==> src/rtl/operand_feeder_if.sv <==
// Calculator data-entry bus: the operand feeder is the master, the calculator the slave.
interface operand_feeder_if;
    logic [3:0] Dados;
    logic       Ins;
    logic       Fim;
    logic [4:0] SaidaC;

    modport master (output Dados, output Ins, input Fim, input SaidaC);
    modport slave  (input Dados, input Ins, output Fim, output SaidaC);
endinterface

==> src/rtl/operand_feeder.sv <==
// Drives an operand pair onto the calculator bus with fixed hold times, waits for Fim,
// and scores the returned SaidaC against a locally computed expected result.
module operand_feeder #(
    parameter int HOLD_A  = 1,
    parameter int HOLD_B  = 4,
    parameter int TIMEOUT = 15
) (
    input  logic                   Clk,
    input  logic                   Rst,
    input  logic                   Start,
    input  logic [3:0]             OpA,
    input  logic [3:0]             OpB,
    input  logic                   OpSel,
    operand_feeder_if.master       bus,
    output logic                   Busy,
    output logic                   Done,
    output logic [4:0]             Result,
    output logic                   Match,
    output logic                   TimedOut,
    output logic [9:0]             OkCount,
    output logic [9:0]             ErrCount
);

    localparam int CNT_W = 16;
    localparam logic [CNT_W-1:0] LAST_A    = CNT_W'(HOLD_A - 1);
    localparam logic [CNT_W-1:0] LAST_B    = CNT_W'(HOLD_B - 1);
    localparam logic [CNT_W-1:0] LAST_WAIT = CNT_W'(TIMEOUT - 1);

    typedef enum logic [1:0] {
        S_IDLE,
        S_SEND_A,
        S_SEND_B,
        S_WAIT
    } state_t;

    state_t           state;
    logic [CNT_W-1:0] cnt;
    logic [3:0]       a_q;
    logic [3:0]       b_q;
    logic [3:0]       dados_q;
    logic             ins_q;
    logic [4:0]       exp_res;
    logic             res_ok;

    // Reference result is formed in 6 signed bits so 2A-B can go negative, then wraps mod 32.
    function automatic logic [4:0] expected_result(input logic [3:0] a,
                                                   input logic [3:0] b,
                                                   input logic       sel);
        logic signed [5:0] sa;
        logic signed [5:0] sb;
        logic signed [5:0] r;
        sa = signed'({2'b00, a});
        sb = signed'({2'b00, b});
        if (sel) r = (sa <<< 1) - sb;
        else     r = (sa + sb) >>> 1;
        return r[4:0];
    endfunction

    function automatic logic [9:0] sat_inc(input logic [9:0] c);
        return (c == 10'h3FF) ? c : c + 10'd1;
    endfunction

    assign exp_res   = expected_result(a_q, b_q, ins_q);
    assign res_ok    = (bus.SaidaC == exp_res);
    assign bus.Dados = dados_q;
    assign bus.Ins   = ins_q;

    // Operand latches carry data only, so they are loaded on acceptance and never reset.
    always_ff @(posedge Clk) begin
        if (state == S_IDLE && Start) begin
            a_q <= OpA;
            b_q <= OpB;
        end
    end

    always_ff @(posedge Clk) begin
        if (Rst) begin
            state    <= S_IDLE;
            cnt      <= '0;
            dados_q  <= '0;
            ins_q    <= 1'b0;
            Busy     <= 1'b0;
            Done     <= 1'b0;
            Result   <= '0;
            Match    <= 1'b0;
            TimedOut <= 1'b0;
            OkCount  <= '0;
            ErrCount <= '0;
        end else begin
            Done <= 1'b0;
            case (state)
                S_IDLE: begin
                    dados_q <= '0;
                    Busy    <= 1'b0;
                    if (Start) begin
                        dados_q <= OpA;
                        ins_q   <= OpSel;
                        Busy    <= 1'b1;
                        cnt     <= '0;
                        state   <= S_SEND_A;
                    end
                end
                S_SEND_A: begin
                    if (cnt == LAST_A) begin
                        dados_q <= b_q;
                        cnt     <= '0;
                        state   <= S_SEND_B;
                    end else begin
                        cnt <= cnt + 1'b1;
                    end
                end
                S_SEND_B: begin
                    if (cnt == LAST_B) begin
                        cnt   <= '0;
                        state <= S_WAIT;
                    end else begin
                        cnt <= cnt + 1'b1;
                    end
                end
                S_WAIT: begin
                    // Fim is checked before the timeout so a same-cycle Fim counts as a completion.
                    if (bus.Fim) begin
                        Result   <= bus.SaidaC;
                        Match    <= res_ok;
                        TimedOut <= 1'b0;
                        if (res_ok) OkCount  <= sat_inc(OkCount);
                        else        ErrCount <= sat_inc(ErrCount);
                        Done    <= 1'b1;
                        Busy    <= 1'b0;
                        dados_q <= '0;
                        state   <= S_IDLE;
                    end else if (cnt == LAST_WAIT) begin
                        TimedOut <= 1'b1;
                        Match    <= 1'b0;
                        ErrCount <= sat_inc(ErrCount);
                        Done     <= 1'b1;
                        Busy     <= 1'b0;
                        dados_q  <= '0;
                        state    <= S_IDLE;
                    end else begin
                        cnt <= cnt + 1'b1;
                    end
                end
                default: state <= S_IDLE;
            endcase
        end
    end

endmodule

==> src/flat_wrapper.sv <==
// flat-port wrapper written by rule: the top's interface ports become plain ports
module operand_feeder_flat 
#(
    parameter int HOLD_A  = 1,
    parameter int HOLD_B  = 4,
    parameter int TIMEOUT = 15
)
  (Clk, Rst, Start, OpA, OpB, OpSel, Busy, Done, Result, Match, TimedOut, OkCount, ErrCount, bus_Dados, bus_Ins, bus_Fim, bus_SaidaC);
  operand_feeder_if bus_i ();
  input  logic Clk;
  input  logic Rst;
  input  logic Start;
  input  logic [3:0] OpA;
  input  logic [3:0] OpB;
  input  logic OpSel;
  output logic Busy;
  output logic Done;
  output logic [4:0] Result;
  output logic Match;
  output logic TimedOut;
  output logic [9:0] OkCount;
  output logic [9:0] ErrCount;
  output wire logic [$bits(bus_i.Dados)-1:0] bus_Dados;
  output wire logic [$bits(bus_i.Ins)-1:0] bus_Ins;
  input wire logic [$bits(bus_i.Fim)-1:0] bus_Fim;
  input wire logic [$bits(bus_i.SaidaC)-1:0] bus_SaidaC;
  assign bus_Dados = bus_i.Dados;
  assign bus_Ins = bus_i.Ins;
  assign bus_i.Fim = bus_Fim;
  assign bus_i.SaidaC = bus_SaidaC;
  operand_feeder #(.HOLD_A(HOLD_A), .HOLD_B(HOLD_B), .TIMEOUT(TIMEOUT)) u_core (.Clk(Clk), .Rst(Rst), .Start(Start), .OpA(OpA), .OpB(OpB), .OpSel(OpSel), .bus(bus_i), .Busy(Busy), .Done(Done), .Result(Result), .Match(Match), .TimedOut(TimedOut), .OkCount(OkCount), .ErrCount(ErrCount));
endmodule
==> config.mk <==
export PLATFORM = ihp-sg13g2
export DESIGN_NAME = operand_feeder_flat
export DESIGN_NICKNAME = d
export VERILOG_FILES = /design/src/rtl/operand_feeder_if.sv /design/src/rtl/operand_feeder.sv /design/src/flat_wrapper.sv
export SDC_FILE = /design/constraint.sdc
export NUM_CORES = 1
export LEC_CHECK = 0
export BUFFER_PORTS_ARGS = -buffer_cell sg13g2_buf_2
export CAP_MARGIN = 20
export CORE_MARGIN = 20
export CORE_UTILIZATION = 40
export DETAILED_ROUTE_END_ITERATION = 6
export GPL_ROUTABILITY_DRIVEN = 0
export SYNTH_ARGS = -nofsm -noshare
export SYNTH_HDL_FRONTEND = slang
export SYNTH_SLANG_ARGS = --single-unit
==> constraint.sdc <==
create_clock -name Clk -period 2.5 [get_ports Clk]
set_input_delay 0.5 -clock Clk [delete_from_list [all_inputs] [get_ports Clk]]
set_output_delay 0.5 -clock Clk [all_outputs]
set_load 0.1 [all_outputs]
# Word-level counts from Yosys, hierarchy flattened

Cells that the tools add are included.

$add $sub $neg: 5
Eq/ne operators: 15
Muxes and demuxes: 31
Bitwise logic cells: 2
Reduce and logical (&&, ||, !) cells: 16

Operators by type and width:

| operator                                                                | count |
|---|---|
| 16-bit 2-to-1 mux                                                       | 5 |
| 16-bit case mux with 4 select lines                                     | 1 |
| 10-bit 2-to-1 mux                                                       | 4 |
| 10-bit by 1-bit adder with 10-bit output (second input constant)        | 2 |
| 10-bit equality test (second input constant)                            | 2 |
| 16-bit by 1-bit adder with 16-bit output (second input constant)        | 1 |
| 16-bit by 2-bit equality test with 1-bit output (second input constant) | 1 |
| 16-bit by 4-bit equality test with 1-bit output (second input constant) | 1 |
| 16-bit zero test                                                        | 1 |
| 4-bit 2-to-1 mux                                                        | 4 |
| 4-bit case mux with 3 select lines                                      | 1 |
| 2-bit 2-to-1 mux                                                        | 5 |
| 3-bit AND reduction                                                     | 3 |
| 1-bit 2-to-1 mux                                                        | 8 |
| 2-bit != test (second input constant)                                   | 4 |
| 2-bit case mux with 4 select lines                                      | 1 |
| 2-bit AND reduction                                                     | 4 |
| 4-bit AND reduction                                                     | 2 |
| 4-bit by 4-bit adder with 5-bit output                                  | 1 |
| 5-bit equality test                                                     | 1 |
| 5-bit 2-to-1 mux                                                        | 1 |
| 5-bit by 4-bit subtractor with 5-bit output                             | 1 |
| 2-bit equality test (second input constant)                             | 2 |
| 2-bit by 1-bit != test with 1-bit output (second input constant)        | 2 |
| other kinds (9)                                                         | 11 |

Register bits after elaboration: 60
Bits of input ports: 18
Output and inout port bits: 34

# Depth between registers and ports, before layout

Gate-level depths: netlist of the first run.

Word-level depth: 5
Mapped depth: 11
Mapped depth without buffers: 8

# Least setup slack after synthesis of the first run

Ideal clock, no wire load.

Path type: register to register
Start: register u_core.ins_q (netlist: u_core.bus.Ins)
End: register u_core.OkCount[7]
Setup time: 126 ps
Data arrival time: 1816 ps
Data required time: 2374 ps
Slack: 558 ps
Stages on the path, launching flop included: 10
Buffers on the path: 1
Path through: dfrbpq_1 > inv_1 > a22oi_1 > a21oi_1 > or3_1 > a221oi_1 > nand4_1 > buf_4 > or3_1 > a21oi_1

Word-level cells in the longest chain between the ends: 3

Ends and longest elaborated chain:

| element                              | line                  | text |
|---|---|---|
| start, declared                      | operand_feeder.sv:41  | `logic ins_q;` |
| start signal, assigned               | operand_feeder.sv:97  | `ins_q <= OpSel;` |
| 5-bit 2-to-1 mux                     | operand_feeder.sv:54  | `if (sel) r = (sa <<< 1) - sb;` |
| 5-bit equality test                  | operand_feeder.sv:64  | `assign res_ok = (bus.SaidaC == exp_res);` |
| 4-bit AND reduction (no source line) | n/a                   |  |
| end signal, assigned                 | operand_feeder.sv:126 | `if (res_ok) OkCount <= sat_inc(OkCount);` |
| end, declared                        | operand_feeder.sv:20  | `output logic [9:0] OkCount,` |

No other way between the ends.
A chain may end at the register's enable or synchronous reset.

# Final worst setup path of the first run

Start: register u_core.b_q[2]
End: register u_core.ErrCount[3]

Word-level cells in the longest chain between the ends: 5
Elaborated cells on any way between the ends: 6

Ends and longest elaborated chain:

| element                                                                                               | line                                       | text |
|---|---|---|
| start, declared                                                                                       | operand_feeder.sv:39                       | `logic [3:0] b_q;` |
| start signal, assigned                                                                                | operand_feeder.sv:72                       | `b_q <= OpB;` |
| 5-bit by 4-bit subtractor with 5-bit output or 4-bit by 4-bit adder with 5-bit output (tied branches) | operand_feeder.sv:54, operand_feeder.sv:55 |  |
| 5-bit 2-to-1 mux *                                                                                    | operand_feeder.sv:54                       |  |
| 5-bit equality test *                                                                                 | operand_feeder.sv:64                       |  |
| 2-bit != test (no source line) *                                                                      | n/a                                        |  |
| 3-bit AND reduction (no source line) *                                                                | n/a                                        |  |
| end signal, assigned                                                                                  | operand_feeder.sv:127                      | `else ErrCount <= sat_inc(ErrCount);` |
| end signal, assigned                                                                                  | operand_feeder.sv:135                      | `ErrCount <= sat_inc(ErrCount);` |
| end, declared                                                                                         | operand_feeder.sv:21                       | `output logic [9:0] ErrCount` |

Mark *: on every way between the ends. The rest lies on a longest branch, timed or not.

==> results of run 1 <==
[per-layer routing]
metal,wire [um],vias up,global-route usage [%]
Metal1,-,1613,-
Metal5,0,-,0
Metal2,6800,1334,16.1
Metal3,5000,38,8.87
Metal4,187,0,0
[flip-flops by register name, summed over array words and instances (netlist names)]
name              cells
u_core.Busy           1
u_core.Done           1
u_core.ErrCount      10
u_core.Match          1
u_core.OkCount       10
u_core.Result         5
u_core.TimedOut       1
u_core.a_q            4
u_core.b_q            4
u_core.bus.Dados      4
u_core.bus.Ins        1
u_core.cnt           16
u_core.state          2
[cell usage in the layout (no fill, tap or decap), types with 7 or more instances in the layout]
cell,Yosys,layout
a21oi_1,32,32
a221oi_1,8,8
a22oi_1,7,7
and2_1,18,18
and4_1,8,8
buf_1,14,19
buf_2,5,52
buf_8,1,16
dfrbpq_1,60,60
inv_1,17,21
mux2_1,16,16
nand2_1,28,28
nand3_1,17,17
nand4_1,8,8
nor2_1,44,44
nor2b_1,10,10
nor3_1,13,13
o21ai_1,17,17
or3_1,10,10
tiehi,1,60
xnor2_1,12,12
xor2_1,16,16
[how the worst max path moves through the flow]
stage / startpoint / to / slack [ns] / depth (start not counted)
after floorplan: u_core.bus.Ins / u_core.OkCount[7] / 0.56 / 9
after global placement: bus_SaidaC[3] / u_core.OkCount[3] / 0.43 / 10
after detailed placement: bus_SaidaC[3] / u_core.ErrCount[3] / 0.37 / 10
after CTS: u_core.b_q[2] / u_core.ErrCount[3] / 0.41 / 9
after global routing: u_core.b_q[2] / u_core.ErrCount[3] / 0.24 / 9
final: u_core.b_q[2] / u_core.ErrCount[3] / 0.41 / 9
[per-stage QoR]
step	setup slack, ns	cell area, um^2	std cells	total power, mW
2_1_floorplan	0.558	6780	455	1.74
3_3_place_gp	0.426	7160	504	1.81
3_5_place_dp	0.371	7160	504	1.81
4_1_cts	0.413	7570	525	2.59
5_1_grt	0.235	7570	525	2.67
6_report	0.407	7570	525	2.57
[tightest hold or removal path, stage by stage (launching register included)]
cell,delay [ns]
dfrbpq_1,0.17
nand2_1,0.03
a21oi_1,0.05
[area by class of cell]
type                    count  area (um^2)  share of cell area [%]
flip-flops and latches     60         2940                    38.8
inverters                  17         92.5                    1.22
clock buffers              17          392                    5.18
tie cells                  60          435                    5.75
repair buffers             71          610                    8.05
clock inverters             4         21.8                   0.288
multi-input cells         296         3080                    40.7
[cell families (layout without fill, tap and decap cells)]
family	after synthesis	after routing	share of synthesized area, %
XOR/XNOR	28	28	6.40
other	1	60	0.114
flip-flops	60	60	46.3
AO/OA/AOI/OAI	66	66	10.4
multiplexers	16	16	4.57
buffers and inverters	39	109	5.09
AND/OR/NAND/NOR	186	186	27.1
[power groups by stage]
stage / combinational [mW] / sequential (mW) / clock (mW)
floorplan: 0.309 / 1.43 / 0
global placement: 0.393 / 1.41 / 0
detailed placement: 0.397 / 1.42 / 0
CTS: 0.400 / 1.40 / 0.790
finish: 0.401 / 1.40 / 0.768
global route: 0.437 / 1.41 / 0.830
[cells in the mapped netlist]
cell / instances / area (um^2)
inv_1: 17 / 92.5
buf_16: 1 / 45.4
nand2b_1: 6 / 54.4
dfrbpq_1: 60 / 2940
a22oi_1: 7 / 75.9
xor2_1: 16 / 232
nand3_1: 17 / 154
or3_2: 3 / 43.5
nor2b_1: 10 / 90.7
a221oi_1: 8 / 116
and3_1: 3 / 38.1
nor4_1: 6 / 65.3
buf_1: 14 / 102
a21o_1: 2 / 25.4
tiehi: 1 / 7.26
and4_1: 8 / 116
o21ai_1: 17 / 154
mux2_1: 16 / 290
or2_1: 5 / 45.4
nand4_1: 8 / 87.1
and2_1: 18 / 163
or4_1: 3 / 43.5
buf_2: 5 / 45.4
buf_4: 1 / 14.5
buf_8: 1 / 23.6
a21oi_1: 32 / 290
nor2_1: 44 / 319
xnor2_1: 12 / 174
nand3b_1: 4 / 50.8
nand2_1: 28 / 203
nor3_1: 13 / 118
or3_1: 10 / 127
==> flow_metrics.env, run 1 <==
export IMPL_layout_min_cycle_time_ns=2.09
export IMPL_yosys_warnings=1
export IMPL_first_drt_pass_iteration_count=4
export IMPL_finalCoreUtilization_pct=49.8
export IMPL_die_w_um=166
export IMPL_power_density_nw_per_um2=340
export IMPL_drv_cap=0
export IMPL_startpoint_of_the_most_critical_hold_path="u_core.Result[2]"
export IMPL_slew_viols_final=0
export IMPL_cp_buffers_inverters=2
export IMPL_critical_path_class="flop to flop"
export IMPL_switching_portion_of_total_power_pct=21.8
export IMPL_share_clk_of_total_power_pct=29.9
export IMPL_insertion_delay_ns=0.33
export IMPL_grt_use_total_pct=6.02
export IMPL_coreArea_um2=15200
export IMPL_static_leakage_power_nw=511
export IMPL_reg2reg_to="u_core.ErrCount[3]"
export IMPL_final_fill_count=885
export IMPL_portBuffers=51
export IMPL_timing_critical_path_slowest_cell_delay_ns=0.32
export IMPL_worstSetupEndpointType="flop"
export IMPL_peakVddDrop_mv=4.96
export IMPL_hp_class="flop to flop"
export IMPL_ys_seq_area_share_pct=46.3
export IMPL_detail_route_vias_per_cell=5.69
export IMPL_hpwlAfterDp_um=9200
export IMPL_die_area_um2=27500
export IMPL_yosysUniqueCellTypes=32
export IMPL_global_route_wire_length_before_repair_um=19100
export IMPL_timing_reg2reg_worst_path_depth=9
export IMPL_maximum_number_of_pins_on_one_net_before_global_route_repair=17
export IMPL_run_status="complete, but fails checks"
export IMPL_drv_fanout=1
export IMPL_cts_tree="done"
export IMPL_worst_endpoint_required_ns=2.72
export IMPL_max_slew_worst_pin_slew_ns=0.323
export IMPL_ff2ff_setup_slack_ns=0.41
export IMPL_p_sw_mw=0.559
export IMPL_min_to="u_core.Result[2]"
export IMPL_drc=0
export IMPL_skew_ns=0.00229
export IMPL_cp_cell_sequence="buf_2, a221oi_1, or3_1, nand3_1, a221oi_1, and4_1, buf_1, nor4_1, mux2_1"
export IMPL_wl_per_cell_um=22.8
export IMPL_synthesis_instances=396
export IMPL_design_final_nets=541
export IMPL_cts_made_buffers=17
export IMPL_failing_checks="max-fanout violations"
export IMPL_cts_root_buf="buf_4"
export IMPL_io_pin_count=52
export IMPL_crit_arrival_ns=2.31
export IMPL_row_count=32
export IMPL_mappedNetlistArea_um2=6350
export IMPL_cts_max_level=4
export IMPL_max_slew_margin_pct=87.1
export IMPL_well_tap_count=0
export IMPL_setup_worst_path_start_class="flop"
export IMPL_avgSynthCellArea_um2=16.0
export IMPL_path_max_fanout=8
export IMPL_fmaxAchievable_mhz=478
export IMPL_via_count=2985
export IMPL_post_route_cells_drive_above_1_share_pct=13.7
export IMPL_r2r_start="u_core.b_q[2]"
export IMPL_final_setup_viol_count=0
export IMPL_drt_antenna_violating_nets=0
export IMPL_routed_wl_um=12000
export IMPL_cp_slowest_cell="and4_1"
export IMPL_internal_power_mw=2.01
export IMPL_post_route_period_util_pct=83.7
export IMPL_path_common_cell="a221oi_1"
export IMPL_areaGrowthSynthToFinish_pct=19.2
export IMPL_grt_remaining_overflow=0
export IMPL_die_y_um=166
export IMPL_drt_initial_drc_count=94
export IMPL_initial_antenna_violation_count=0
export IMPL_cts_hold_buffers=0
export IMPL_n_antenna_cell=0
export IMPL_cts_resized=0
export IMPL_fin_tns_setup_ns=0
export IMPL_critical_path_top_delay_family="simple AND/OR/NAND/NOR gates"
export IMPL_sequentialPowerShare_pct=54.5
export IMPL_cts_repair_timing_setup_buffer_count=0
export IMPL_clk_pin_slew_ns=0.03
export IMPL_report_final_hold_viol_count=0
export IMPL_worst_hold_path_num_cells=2
export IMPL_initial_utilization_pct=41.7
export IMPL_first_global_vias=2994
export IMPL_hold_worst_slack_ns=0.296
export IMPL_rsz0062_at_grt="no"
export IMPL_combPwrFrac_pct=15.6
export IMPL_cts_sinks=60
export IMPL_clockBufferDepth=2
export IMPL_synth_ff_latch_count=60
(Power assumes the default switching activity.)
==> inputs of run 2 (changes only) <==
Clock period 2.5 ns to 2 ns, I/O delays scaled along.
==> run 2 against run 1 <==
Net effect:
- the run still ends with max-fanout violations unresolved
- final cell count grew 1.3%
- clock skew is 0.0064 ns higher
- largest cell class unchanged
- worst setup slack lost 0.28 ns
==> flow_metrics.env, run 2 (synthesis results as in run 1) <==
export IMPL_run_status="complete, but fails checks"
export IMPL_failing_checks="max-fanout violations"
export IMPL_rsz0062_at_grt="no"
export IMPL_timing_reg2reg_worst_path_depth=11
export IMPL_n_antenna_cell=0
export IMPL_well_tap_count=0
export IMPL_max_slew_margin_pct=87.6
export IMPL_design_final_nets=548
export IMPL_peakVddDrop_mv=10.8
export IMPL_finish_instance_area_um2=7650
export IMPL_io_pin_count=52
export IMPL_top_regs="u_core.cnt (16), u_core.ErrCount (10), u_core.OkCount (10)"
export IMPL_max_slew_worst_pin_slew_ns=0.310
export IMPL_setup_worst_path_start_class="flop"
export IMPL_startpoint_of_the_most_critical_hold_path="Rst"
export IMPL_initial_utilization_pct=41.7
export IMPL_first_drt_pass_iteration_count=5
export IMPL_drv_fanout=1
export IMPL_dr_wl_metal3_um=4950
export IMPL_drt_initial_drc_count=121
export IMPL_cts_sinks=60
export IMPL_first_global_vias=2992
export IMPL_slew_viols_final=0
export IMPL_die_y_um=166
export IMPL_maximum_number_of_pins_on_one_net_before_global_route_repair=17
export IMPL_cts_tree="done"
export IMPL_ff2ff_setup_slack_ns=0.13
export IMPL_die_area_um2=27500
export IMPL_static_leakage_power_nw=501
export IMPL_areaGrowthSynthToFinish_pct=20.5
export IMPL_insertion_delay_ns=0.33
export IMPL_via_count=3045
export IMPL_skew_ns=0.00866
export IMPL_reg2reg_to="u_core.ErrCount[2]"
export IMPL_worstSetupStartpoint="u_core.b_q[0]"
export IMPL_final_common_cell="tiehi"
export IMPL_portBuffers=51
export IMPL_hpwlAfterDp_um=9160
export IMPL_power_total_mw=3.23
export IMPL_worst_endpoint_required_ns=2.21
export IMPL_layout_min_cycle_time_ns=1.87
export IMPL_register_containing_the_most_flip_flops_in_the_final_layout="u_core.cnt"
export IMPL_drv_cap=0
export IMPL_final_setup_viol_count=0
export IMPL_finish_cell_count_without_fillers=532
export IMPL_placed_cells_incl_taps=507
export IMPL_grt_remaining_overflow=0
export IMPL_path_max_fanout=8
export IMPL_die_w_um=166
export IMPL_worstSetupEndpointType="flop"
export IMPL_worst_hold_path_num_cells=2
export IMPL_wl_per_cell_um=22.0
export IMPL_row_count=32
export IMPL_hp_class="input pin to flop"
export IMPL_clockBufferDepth=2
export IMPL_fmaxAchievable_mhz=534
export IMPL_coreArea_um2=15200
export IMPL_report_final_hold_viol_count=0
export IMPL_metal4RoutedLength_um=341
export IMPL_hold_worst_slack_ns=0.231
export IMPL_drt_antenna_violating_nets=0
export IMPL_critical_path_destination="u_core.ErrCount[2]"
export IMPL_clk_pin_slew_ns=0.03
export IMPL_power_density_nw_per_um2=422
export IMPL_cts_max_level=4
export IMPL_routedLengthmetal2_um=6420
export IMPL_multi_input_comb_area_um2=3090
export IMPL_cts_root_buf="buf_4"
export IMPL_initial_antenna_violation_count=0
export IMPL_drc=0
export IMPL_routed_wl_um=11700
export IMPL_grt_use_total_pct=5.90
export IMPL_r2r_start="u_core.b_q[0]"
export IMPL_post_route_period_util_pct=93.6
export IMPL_post_place_instance_area_um2=7190
export IMPL_post_route_cells_drive_above_1_share_pct=15.0
export IMPL_cts_made_buffers=17
export IMPL_fin_tns_setup_ns=0
export IMPL_max_reg_flops=16
export IMPL_global_route_wire_length_before_repair_um=18700
export IMPL_crit_arrival_ns=2.08
export IMPL_final_fill_count=927
export IMPL_critical_path_class="flop to flop"
export IMPL_detail_route_vias_per_cell=5.72
export IMPL_commonest_non_fill_non_tap_cells_in_the_layout="60 x tiehi, 59 x dfrbpq_1, 56 x buf_2"
export IMPL_sequential_cell_area_um2=2940
run 2: cell types whose count changed in the layout (fill, tap and decap cells not counted), sizes merged:
cell  delta
buf      +7
run 2: layer usage:
metal   up-vias  GRT usage [%]  part of all wire (%)
Metal1     1632              -                     -
Metal2     1349           15.4                    55
Metal3       62           8.94                    42
Metal4        2              0                   2.9
Metal5        -              0                  0.14
run 2: cell type report:
class                           instances  share of cell area, %
Multi-Input combinational cell        296                   40.4
Sequential cell                        60                   38.4
Clock inverter                          4                  0.285
Inverter                               17                   1.21
Timing Repair Buffer                   78                   8.82
Tie cell                               60                   5.69
Clock buffer                           17                   5.12
run 2: power by group:
group	total [mW]	switching, mW	internal, mW
Sequential	1.75	0.0554	1.70
Clock	0.953	0.345	0.607
Combinational	0.523	0.301	0.222
run 2: worst min-delay path by stage:
stage	to	slack [ns]
after floorplan	u_core.cnt[5]	0.31
after global placement	u_core.Result[3]	0.29
final	u_core.cnt[1]	0.23
after CTS	u_core.cnt[1]	0.22
after detailed placement	u_core.Result[3]	0.30
after global routing	u_core.cnt[1]	0.21
run 2: repair_timing:
action,4_1_cts,5_1_grt
setup buffers,0,4
setup endpoints to repair,4,12
pin swaps,0,3
hold buffers,0,0
gates resized for setup,1,3
run 2: stage by stage:
stage | util [%] | setup slack [ns]
floorplan | - | 0.0575
global placement | 47.3 | 0.0942
global route | 50.3 | 0.000246
detailed placement | 47.3 | 0.0106
CTS | 50.0 | 0.0158
finish | 50.3 | 0.129
run 2: worst max-delay path: stages, from the launching register on:
cell	delay, ns
dfrbpq_1	0.23
buf_1	0.17
xnor2_1	0.14
xnor2_1	0.11
o21ai_1	0.09
or3_1	0.14
a221oi_1	0.13
buf_2	0.12
and4_2	0.24
buf_2	0.15
nor3_1	0.07
mux2_1	0.14
==> inputs of run 3 (changes only) <==
Settings changed: PLACE_DENSITY from default to 0.67.
==> run 3 against run 2 <==
Net effect:
- the run still ends with max-fanout violations unresolved
- first-iteration DRC count decreased by 4.1%
- total power about the same
- utilization decreased by 0.11 points
- flip-flop and latch count unchanged
- sequential share of layout area increased by 0.059 points
- die area unchanged
- largest power group unchanged
- final cell count decreased by 0.19%
- hold slack improved by 0.028 ns
- routed wire length increased by 0.40%
- global-route usage about the same
- clock skew decreased by 0.0043 ns
==> flow_metrics.env, run 3 (synthesis results as in run 1) <==
export IMPL_run_status="complete, but fails checks"
export IMPL_failing_checks="max-fanout violations"
export IMPL_wl_per_cell_um=22.2
export IMPL_commonest_non_fill_non_tap_cells_in_the_layout="60 x dfrbpq_1, 60 x tiehi, 56 x buf_2"
export IMPL_static_leakage_power_nw=504
export IMPL_insertion_delay_ns=0.33
export IMPL_well_tap_count=0
export IMPL_maximum_number_of_pins_on_one_net_before_global_route_repair=17
export IMPL_layout_min_cycle_time_ns=1.90
export IMPL_drv_cap=0
export IMPL_fin_tns_setup_ns=0
export IMPL_drc=0
export IMPL_cts_sinks=60
export IMPL_hp_class="input pin to flop"
export IMPL_hpwlAfterDp_um=9140
export IMPL_cts_hold_buffers=0
export IMPL_reg2reg_to="u_core.ErrCount[3]"
export IMPL_report_final_hold_viol_count=0
export IMPL_grt_use_total_pct=5.88
export IMPL_routed_wl_um=11800
export IMPL_startpoint_of_the_most_critical_hold_path="bus_SaidaC[1]"
export IMPL_timing_reg2reg_worst_path_depth=11
export IMPL_die_w_um=166
export IMPL_cts_max_level=4
export IMPL_first_global_vias=3059
export IMPL_max_reg_flops=16
export IMPL_via_count=3006
export IMPL_clk_pin_slew_ns=0.03
export IMPL_path_max_fanout=8
export IMPL_post_route_period_util_pct=95.0
export IMPL_drt_antenna_violating_nets=0
export IMPL_fmaxAchievable_mhz=526
export IMPL_initial_antenna_violation_count=0
export IMPL_max_slew_worst_pin_slew_ns=0.225
export IMPL_drt_initial_drc_count=116
export IMPL_detail_route_vias_per_cell=5.66
export IMPL_hold_worst_slack_ns=0.259
export IMPL_final_setup_viol_count=0
export IMPL_r2r_start="u_core.a_q[1]"
export IMPL_slew_viols_final=0
export IMPL_portBuffers=51
export IMPL_clockBufferDepth=2
export IMPL_min_to="u_core.Result[1]"
export IMPL_global_route_wire_length_before_repair_um=18900
export IMPL_top_regs="u_core.cnt (16), u_core.ErrCount (10), u_core.OkCount (10)"
export IMPL_share_clk_of_total_power_pct=29.6
export IMPL_row_count=32
export IMPL_sequentialPowerShare_pct=54.4
export IMPL_coreArea_um2=15200
export IMPL_drv_fanout=1
export IMPL_p_sw_mw=0.701
export IMPL_worst_hold_path_num_cells=3
export IMPL_critical_path_class="flop to flop"
export IMPL_rsz0062_at_grt="no"
export IMPL_combPwrFrac_pct=15.9
export IMPL_first_drt_pass_iteration_count=4
export IMPL_power_density_nw_per_um2=423
export IMPL_internal_power_mw=2.53
export IMPL_cts_tree="done"
export IMPL_initial_utilization_pct=41.7
export IMPL_max_slew_margin_pct=91.0
export IMPL_grt_remaining_overflow=0
export IMPL_skew_ns=0.00432
export IMPL_sequential_cell_area_um2=2940
export IMPL_cts_root_buf="buf_4"
export IMPL_multi_input_comb_area_um2=3080
export IMPL_final_fill_count=915
export IMPL_setup_worst_path_start_class="flop"
export IMPL_design_final_nets=547
export IMPL_areaGrowthSynthToFinish_pct=20.2
export IMPL_cts_made_buffers=17
export IMPL_n_antenna_cell=0
export IMPL_post_route_cells_drive_above_1_share_pct=14.9
export IMPL_worstSetupEndpointType="flop"
export IMPL_switching_portion_of_total_power_pct=21.7
export IMPL_ff2ff_setup_slack_ns=0.1
export IMPL_die_y_um=166
export IMPL_crit_arrival_ns=2.12
export IMPL_worst_endpoint_required_ns=2.22
export IMPL_peakVddDrop_mv=6.69
export IMPL_register_containing_the_most_flip_flops_in_the_final_layout="u_core.cnt"
export IMPL_io_pin_count=52
export IMPL_die_area_um2=27500
run 3: power groups by stage:
stage                     Clock (mW)  Sequential, mW  Combinational (mW)
after floorplan                    0            1.79               0.386
after global placement             0            1.77               0.494
after detailed placement           0            1.77               0.503
after CTS                      0.982            1.76               0.506
after global routing            1.03            1.76               0.559
final                          0.957            1.76               0.514
run 3: how the worst max path moves through the flow:
stage,cells after the start,from,endpoint
final,11,u_core.a_q[1],u_core.ErrCount[3]
after floorplan,9,u_core.bus.Ins,u_core.OkCount[7]
after CTS,9,u_core.a_q[0],u_core.ErrCount[6]
after detailed placement,9,u_core.a_q[0],u_core.ErrCount[6]
after global routing,10,u_core.a_q[0],u_core.OkCount[3]
after global placement,10,bus_SaidaC[3],u_core.ErrCount[7]
run 3: area by class of cell:
| type | count | area share [%] |
|---|---|---|
| multi-input combinational | 296 | 40.4 |
| sequential | 60 | 38.5 |
| timing repair buffer | 77 | 8.75 |
| tie | 60 | 5.70 |
| clock buffer | 17 | 5.13 |
| inverter | 17 | 1.21 |
| clock inverter | 4 | 0.285 |
run 3: worst max-delay path, cell delays in order (launching register included):
cell and delay [ns]:
dfrbpq_1 0.24, buf_1 0.13, inv_1 0.04, a221oi_1 0.22, buf_2 0.15, a21oi_1 0.04, nand3b_1 0.12, xnor2_1 0.16
and4_2 0.17, buf_2 0.13, nor4_1 0.19, mux2_1 0.20
run 3: metal layers:
metal | vias to the layer above | global-route usage [%] | wire length, um
Metal3 | 56 | 8.79 | 4900
Metal1 | 1629 | - | -
Metal5 | - | 0 | 0
Metal2 | 1321 | 15.5 | 6630
Metal4 | 0 | 0 | 250
run 3: repair_timing:
item | in CTS | in global routing
endpoints found under the setup margin | 0 | 12
gates resized for setup | 0 | 3
setup buffers | 0 | 2
run 3: stage by stage:
step / utilization, % / power (mW) / area (um^2) / setup slack (ns) / instances
floorplan: - / 2.18 / 6780 / 0.0575 / 455
global placement: 47.3 / 2.26 / 7200 / 0.0882 / 508
detailed placement: 47.3 / 2.28 / 7200 / 0.0697 / 508
CTS: 50.0 / 3.24 / 7610 / 0.0450 / 529
global route: 50.2 / 3.36 / 7630 / 0.00232 / 531
finish: 50.2 / 3.23 / 7630 / 0.0999 / 531
